### src/rtl/telemetry_test_checker_sat_counter.sv
// Saturating event counter: holds at all-ones, synchronous clear beats increment.
module sat_counter #(
    parameter int W = 32
) (
    input  logic         clk_i,
    input  logic         rst_n_i,
    input  logic         clr_i,
    input  logic         inc_i,
    output logic [W-1:0] count_o
);

    logic [W-1:0] count_q;

    always_ff @(posedge clk_i or negedge rst_n_i) begin
        if (!rst_n_i) begin
            count_q <= '0;
        end else if (clr_i) begin
            count_q <= '0;
        end else if (inc_i && (count_q != '1)) begin
            count_q <= count_q + W'(1);
        end
    end

    assign count_o = count_q;

endmodule

### config.mk
export PLATFORM = asap7
export DESIGN_NAME = sat_counter
export DESIGN_NICKNAME = d
export VERILOG_FILES = /design/src/rtl/telemetry_test_checker_sat_counter.sv
export SDC_FILE = /design/constraint.sdc
export NUM_CORES = 1
export LEC_CHECK = 0
export ABC_AREA = 0
export BUFFER_PORTS_ARGS = -buffer_cell BUFx2_ASAP7_75t_R
export CORE_UTILIZATION = 30
export CORNER = BC
export DETAILED_ROUTE_END_ITERATION = 7
export MAX_ROUTING_LAYER = M5
export PLACE_DENSITY = 0.48
export SLEW_MARGIN = 40
export SYNTH_ARGS = -nofsm -noshare
export SYNTH_HDL_FRONTEND = slang
export SYNTH_SLANG_ARGS = --single-unit
### constraint.sdc
# times in ps, capacitances in fF
create_clock -name clk_i -period 250 [get_ports clk_i]
set_input_delay 25 -clock clk_i [delete_from_list [all_inputs] [get_ports clk_i]]
set_output_delay 25 -clock clk_i [all_outputs]
set_load 5 [all_outputs]
# Yosys cells after proc, flatten, opt, wreduce, memory -nomap -nowiden
# Cells that the tools add are included.
dict set report totals {
  elab_cells 7
  in_bits 4
  regBits 32
}
dict set report classes {
  addsub 1
  mux 2
  n_reduce_logical 2
  eq_ne 1
}
# cell n
set op_table {}
lappend op_table {{32-bit two-way mux} 2}
lappend op_table {{32-bit by 1-bit adder with 32-bit output, second input constant} 1}
lappend op_table {{32-bit != test, second input constant} 1}
lappend op_table {{2-bit nonzero test} 1}
lappend op_table {{1-bit logical AND} 1}

# Longest topological paths before layout
# Gate-level depths: netlist (run 1).
dict set report logic_depth {
  depth_word 4
  ltp_mapped 7
  depth_no_buf 5
}

# Worst setup path after synthesis (run 1)
# No wires, ideal clock.
dict set report synth_path {
  path_type {flip-flop to flip-flop}
  from {reg count_q[0] (netlist: count_o[0])}
  to {reg count_q[20] (netlist: count_o[20])}
  n_path_buf 2
  path_stages_with_launch 8
  synth_period_minus_slack_ps 222.0
  setup_ps 14.7
  arrival_ps 207.3
  setup_slack_ps 28.0
  t_required_ps 235.3
  path_cell_list {DFFASRHQNx1 -> OR5x1 -> BUFx6f -> NOR3x1 -> AO31x2 -> BUFx2 -> OA21x2 -> OA21x2}
}
dict set report synth_between {
  elab_chain_len 3
  elab_cells_between_ends 6
  classes_between {add/sub (1); eq/ne (1); mux (2); reduce/logical (2)}
}
# element line_no
set synth_rtl {}
lappend synth_rtl {{from (decl)} 12} ;# logic [W-1:0] count_q;
lappend synth_rtl {{from (signal assigned)} 20} ;# count_q <= count_q + W'(1);
lappend synth_rtl {{32-bit by 1-bit adder with 32-bit output / 32-bit != test (equally long branches)} {20, 19}}
lappend synth_rtl {{32-bit two-way mux / 1-bit logical AND (equally long branches)} 19} ;# end else if (inc_i && (count_q != '1)) begin
lappend synth_rtl {{32-bit two-way mux / 2-bit nonzero test (equally long branches)} n/a}
# Parallel ways exist; a longest one is shown, timed or not. The select of a mux whose other input is x is not followed.
# A chain may end at the register's enable or synchronous reset.

# Worst setup path in the final report (run 1)
dict set report layout_path {
  from {reg count_q[2] (netlist: count_o[2])}
  to {reg count_q[23] (netlist: count_o[23])}
}
# The elaborated chain is that of the path after synthesis.

==> qor.txt, run 1 <==
Clock Latency Late Sink - 38 ps
Post-DR vias/cell - 6.376
Cell mode on critical path - OR5x1
Placed insts - 372
Critical-path cell list - OR5x1, BUFx3, OR5x1, OR4x1, AO22x1, AOI21x1
RSZ-0062 raised after global routing - false
Crit-path leading delay family - simple AND/OR/NAND/NOR gates
PortBufs - 35
DR pass1 iterations - 3
Achievable frequency - 4274 MHz
DRT Wirelength - 727 um
Diodes inserted - 0
Reg2Reg Setup Slack - 16 ps
Crit end category - flop
Total Routing Usage GR - 0.08371
Detail Route Antenna Nets - 0
Non-Filler Instances - 380
Area Overhead vs Synth - 27.09%
Nets - 311
Clk_skew - 4.059 ps
Final Hold Viols - 0
Grt total ovfl - 0
DIE AREA - 143.3 um^2
Mapped cell area - 29.82 um^2
Final setup fails - 0
CP bufs+invs - 1
Worst slew pin tran - 106.5 ps
Core Area - 96.58 um^2
Via Count - 2,423
Hold-fix buffer count after cts - 0
Slew headroom - 0.6671
# resized after CTS - 0
First-pass GRT wire length - 1158 um
Ys flop type - DFFASRHQNx1
Pwr dens - 6993 mW/mm^2
Die extent in x - 11.97 um
Post-route DRC - 0
Worst min-delay path category - in2async
Pin count of the biggest net entering global routing - 33
Clk buf depth - 2
CTS Sinks - 32
Worst r2r path cells - 6
CTS tree - built
Leakage power - 18.93 nW
GPL Wtd Cong - 0.6184
Final Critical Period - 234.0 ps
Peak supply drop - 2.039 mV
Fraction of layout cells with a size suffix above 1 - 0.3247
Slowest cell on the critical path - DFFASRHQNx1
Max-slew violation count - 0
WL/cell - 1.913 um
Clock transition at path regs - 24 ps
CTS root buf - BUFx2
CP Depth - 6
Critical path class - reg2reg
Die Height - 11.97 um
Data arrival, critical path - 257 ps
Final setup TNS - 0 ps
Num CTS Buffers - 5
Synth Warn # - 1
Crit share post-route - 0.9359
Crit-path max cell delay - 50 ps
Initial Util - 0.3087
DPL Wire Length - 540.2 um
Synthesized netlist cell count - 218
Asr flop ratio synth - 1.000
Crit Path Max Fanout - 7
Outcome - completed
RR Startpoint - count_o[2]
CP Launch Type - flop
Synth cell types - 30
H-tree Lvls - 2
Seq/Total Area, Yosys - 0.4068
Mean Syn Cell Area - 0.1368 um^2
# Post-CTS Setup Buffers - 0
Max reg flops - 32
Vias in the first global route - 2,314
Yosys reg bits - 32
Data required, critical path - 273 ps
Maxcap violations - 0
Row cnt - 36
IO Count - 36
R2R Path End - count_o[23]
Initial DRC Count - 53
how the worst max path moves through the flow:
stage	endpoint	startpoint	slack, ps
after CTS	count_o[23]	count_o[2]	17
after floorplan	count_o[20]	count_o[0]	28
after global routing	count_o[23]	count_o[2]	11
after global placement	count_o[20]	count_o[2]	21
final	count_o[23]	count_o[2]	16
after detailed placement	count_o[20]	count_o[2]	21
kinds of logic (layout without fill, tap and decap cells):
family | count (synthesis) | after routing | share of synthesized area
flops | 32 | 32 | 0.4068
compound gates | 58 | 58 | 0.2469
simple gates | 76 | 76 | 0.2484
xor+xnor | 2 | 2 | 0.01076
buf+inv | 49 | 108 | 0.08557
other cells | 1 | 32 | 0.001467
layout make-up:
class                   instances  area [um^2]
multi-input cells             136        15.09
inverters                      40        1.750
fillers                       540        58.68
flip-flops and latches         32        12.13
clock buffers                   8       0.6853
well taps                      72        2.100
repair buffers                 60        4.739
tie cells                      32        1.400
worst reg2reg max path, stage delays in order, from the launching register on:
cell         delay (ps)
DFFASRHQNx1          50
OR5x1                43
BUFx3                22
OR5x1                46
OR4x1                29
AO22x1               21
AOI21x1               8
cells in the final DEF (no fill, tap or decap), types with 2 or more instances in the layout:
| master | Yosys | layout |
|---|---|---|
| AOI21x1 | 4 | 4 |
| DFFASRHQNx1 | 32 | 32 |
| OAI21x1 | 3 | 3 |
| OA21x2 | 9 | 9 |
| OA211x2 | 5 | 5 |
| INVx1 | 40 | 40 |
| NOR2x1 | 12 | 12 |
| AO21x1 | 20 | 20 |
| BUFx2 | 7 | 42 |
| AND2x2 | 2 | 2 |
| AOI211x1 | 3 | 3 |
| XNOR2x2 | 2 | 2 |
| AOI221x1 | 9 | 9 |
| OR3x1 | 15 | 15 |
| TIEHIx1 | 1 | 32 |
| OR4x1 | 15 | 15 |
| AND4x1 | 3 | 3 |
| NOR3x1 | 3 | 3 |
| NAND2x1 | 2 | 2 |
| AND3x1 | 4 | 4 |
| BUFx3 | 0 | 25 |
| OR2x2 | 10 | 10 |
| OR5x1 | 8 | 8 |
power breakdown:
part           internal (mW)  total, mW  switching (mW)
logic                 0.0109     0.0380          0.0271
clock network         0.0549      0.120          0.0654
registers              0.106      0.107        0.000674
stage by stage:
step	hold WS [ps]	util	power [mW]	worst slack (ps)	cell area [um^2]
finish	1.970	0.3924	0.2650	16.03	37.89
global route	3.836	0.3924	0.2740	10.86	37.89
CTS	3.539	0.3924	0.2670	16.92	37.89
detailed placement	45.45	0.3853	0.1485	21.22	37.21
global placement	44.85	0.3853	0.1486	20.80	37.21
floorplan	8.097	-	0.1374	28.01	31.17
per-layer routing:
layer  wire (um)  global-route usage
M3           350              0.1296
M4            53             0.01582
M5            23             0.01697
M2           300              0.1506
M7             0                   -
M6             0                   -
Yosys cell counts, drive strengths merged, types with 2 or more instances:
cell / count / area, um^2
AND2: 2 / 0.1750
AND3: 4 / 0.3499
AND4: 3 / 0.3062
AO21: 20 / 1.750
AOI21: 4 / 0.4666
AOI211: 3 / 0.5249
AOI221: 9 / 1.837
BUF: 9 / 0.8019
DFFASRHQN: 32 / 12.13
INV: 40 / 1.750
NAND2: 2 / 0.1750
NOR2: 12 / 1.050
NOR3: 3 / 0.4811
OA21: 9 / 0.9185
OA211: 5 / 0.5832
OAI21: 3 / 0.3499
OR2: 10 / 0.8748
OR3: 16 / 1.414
OR4: 15 / 1.531
OR5: 8 / 0.9331
XNOR2: 2 / 0.3208
Note: power is estimated with default switching activity, not from simulation.
==> inputs of run 2 (changes only) <==
Settings changed: CORE_ASPECT_RATIO from default to 0.8.
==> qor.txt, run 2 (synthesized netlist as in run 1, its figures left out) <==
DPL Wire Length - 540.7 um (was 540.2 um)
Initial DRC Count - 62 (was 53)
Clk pwr share - 0.493 (was 0.454)
Tot Pwr - 0.2864 mW (was 0.2650 mW)
DRT Wirelength - 718 um (was 727 um)
Max-slew violation count - 0 (unchanged)
Clock Latency Late Sink - 41 ps (was 38 ps)
Die extent in x - 13.15 um (was 11.97 um)
Initial Util - 0.3117 (was 0.3087)
Die Height - 10.92 um (was 11.97 um)
Crit share post-route - 0.9596 (was 0.9359)
Post-DR vias/cell - 6.662 (was 6.376)
Logic pwr share - 0.132 (was 0.143)
Peak supply drop - 2.633 mV (was 2.039 mV)
Pwr dens - 7653 mW/mm^2 (was 6993 mW/mm^2)
Int Pwr - 0.1933 mW (was 0.1717 mW)
Crit-path max cell delay - 54 ps (was 50 ps)
Post-route DRC - 0 (unchanged)
Area Overhead vs Synth - 25.53% (was 27.09%)
Fraction of layout cells with a size suffix above 1 - 0.3135 (was 0.3247)
DIE AREA - 143.5 um^2 (was 143.3 um^2)
Outcome - completed (unchanged)
Most frequent cells in the layout - INVx1 (40), BUFx2 (37), DFFASRHQNx1 (32), TIEHIx1 (32), AO21x1 (20) (was BUFx2 (42), INVx1 (40), DFFASRHQNx1 (32), TIEHIx1 (32), BUFx3 (25))
Total Routing Usage GR - 0.07946 (was 0.08371)
Clk buf depth - 2 (unchanged)
First-pass GRT wire length - 1140 um (was 1158 um)
Num CTS Buffers - 5 (unchanged)
Clock transition at path regs - 15 ps (was 24 ps)
Sw Pwr - 0.09308 mW (was 0.09323 mW)
Clk_skew - 2.633 ps (was 4.059 ps)
WL/cell - 1.956 um (was 1.913 um)
Maxcap violations - 0 (unchanged)
Achievable frequency - 4169 MHz (was 4274 MHz)
H-tree Lvls - 2 (unchanged)
Hold-fix buffer count after cts - 0 (unchanged)
Final Hold Viols - 0 (unchanged)
Final WS setup - 10.11 ps (was 16.03 ps)
Core Area - 95.64 um^2 (was 96.58 um^2)
CTS root buf - BUFx4 (was BUFx2)
Critical-path cell list - OR5x1, OR3x2, OA31x2, BUFx6f, OA211x2, OA21x2 (was OR5x1, BUFx3, OR5x1, OR4x1, AO22x1, AOI21x1)
Sequential power share - 0.375 (was 0.402)
Data arrival, critical path - 277 ps (was 257 ps)
# Post-CTS Setup Buffers - 0 (unchanged)
Crit end category - flop (unchanged)
Max reg flops - 32 (unchanged)
Detail Route Antenna Nets - 0 (unchanged)
Vias in the first global route - 2,175 (was 2,314)
Worst slew pin tran - 106.5 ps (about the same)
Crit Path Max Fanout - 13 (was 7)
Pre-CTS WS - 11.49 ps (was 21.22 ps)
PortBufs - 35 (unchanged)
Critical path class - reg2reg (unchanged)
CTS tree - built (unchanged)
DR pass1 iterations - 3 (unchanged)
Grt total ovfl - 0 (unchanged)
Row cnt - 32 (was 36)
RSZ-0062 raised after global routing - false (unchanged)
Data required, critical path - 287 ps (was 273 ps)
Sw frac - 0.3250 (was 0.3518)
Nets - 306 (was 311)
GPL Wtd Cong - 0.5873 (was 0.6184)
Final Critical Period - 239.9 ps (was 234.0 ps)
Leakage power - 18.46 nW (was 18.93 nW)
Final setup TNS - 0 ps (unchanged)
CP Launch Type - flop (unchanged)
CTS Sinks - 32 (unchanged)
# resized after CTS - 0 (unchanged)
Dpl cell area - 36.60 um^2 (was 37.21 um^2)
Worst min-delay path category - in2async (unchanged)
Slowest cell on the critical path - OR5x1 (was DFFASRHQNx1)
Final setup fails - 0 (unchanged)
Via Count - 2,445 (was 2,423)
Slew headroom - 0.6670 (was 0.6671)
Diodes inserted - 0 (unchanged)
IO Count - 36 (unchanged)
Pin count of the biggest net entering global routing - 33 (unchanged)
Final hold slack - 0.8390 ps (was 1.970 ps)
Commonest non-fill, non-tap cell in the layout - INVx1 (was BUFx2)
Design area - 37.43 um^2 (was 37.89 um^2)
==> run 2: critical path, delay by kind of cell (launching register included) <==
family,cells,cell delay [ps]
AND/OR/NAND/NOR,2,94
AO/OA/AOI/OAI,3,70
flip-flops,1,46
buffers and inverters,1,22
==> run 2: routing by layer <==
metal | part of all wire | vias to the layer above | track usage | wire (um)
M4 | 0.050 | 22 | 0.01500 | 36
M6 | 0 | 0 | - | 0
M1 | - | 916 | - | -
M3 | 0.42 | 107 | 0.1054 | 305
M7 | 0 | - | - | 0
M2 | 0.51 | 1400 | 0.1682 | 364
M5 | 0.017 | 0 | 0.01083 | 12
==> run 2: worst paths after layout <==
kind                                to        start  slack [ps]  cells after the start
setup reg to reg           count_o[20]   count_o[2]          10                      6
hold reg to reg            count_o[21]  count_o[21]          46                      1
min in group clk_i         count_o[12]        clr_i           3                      2
max in group asynchronous  count_o[23]      rst_n_i         227                      1
hold / removal              count_o[0]      rst_n_i         0.8                      1
setup / recovery           count_o[20]   count_o[2]          10                      6
==> run 2: area by class of cell <==
type / instances / area [um^2]
tie cells: 32 / 1.400
clock buffers: 8 / 0.8311
inverters: 40 / 1.750
well taps: 64 / 1.866
repair buffers: 55 / 4.359
fillers: 509 / 58.22
multi-input cells: 136 / 15.09
flip-flops and latches: 32 / 12.13
==> run 2: per-stage QoR <==
step | utilization | instances
after global placement | 0.3826 | 359
after detailed placement | 0.3826 | 359
after CTS | 0.3913 | 367
after global routing | 0.3913 | 367
after floorplan | - | 249
final | 0.3913 | 367
==> run 2: power by group through the flow <==
stage,combinational (mW),sequential [mW],clock (mW)
after CTS,0.0382,0.107,0.143
after global placement,0.0381,0.110,0
after global routing,0.0401,0.107,0.150
after detailed placement,0.0381,0.110,0
after floorplan,0.0260,0.111,0
final,0.0379,0.107,0.141
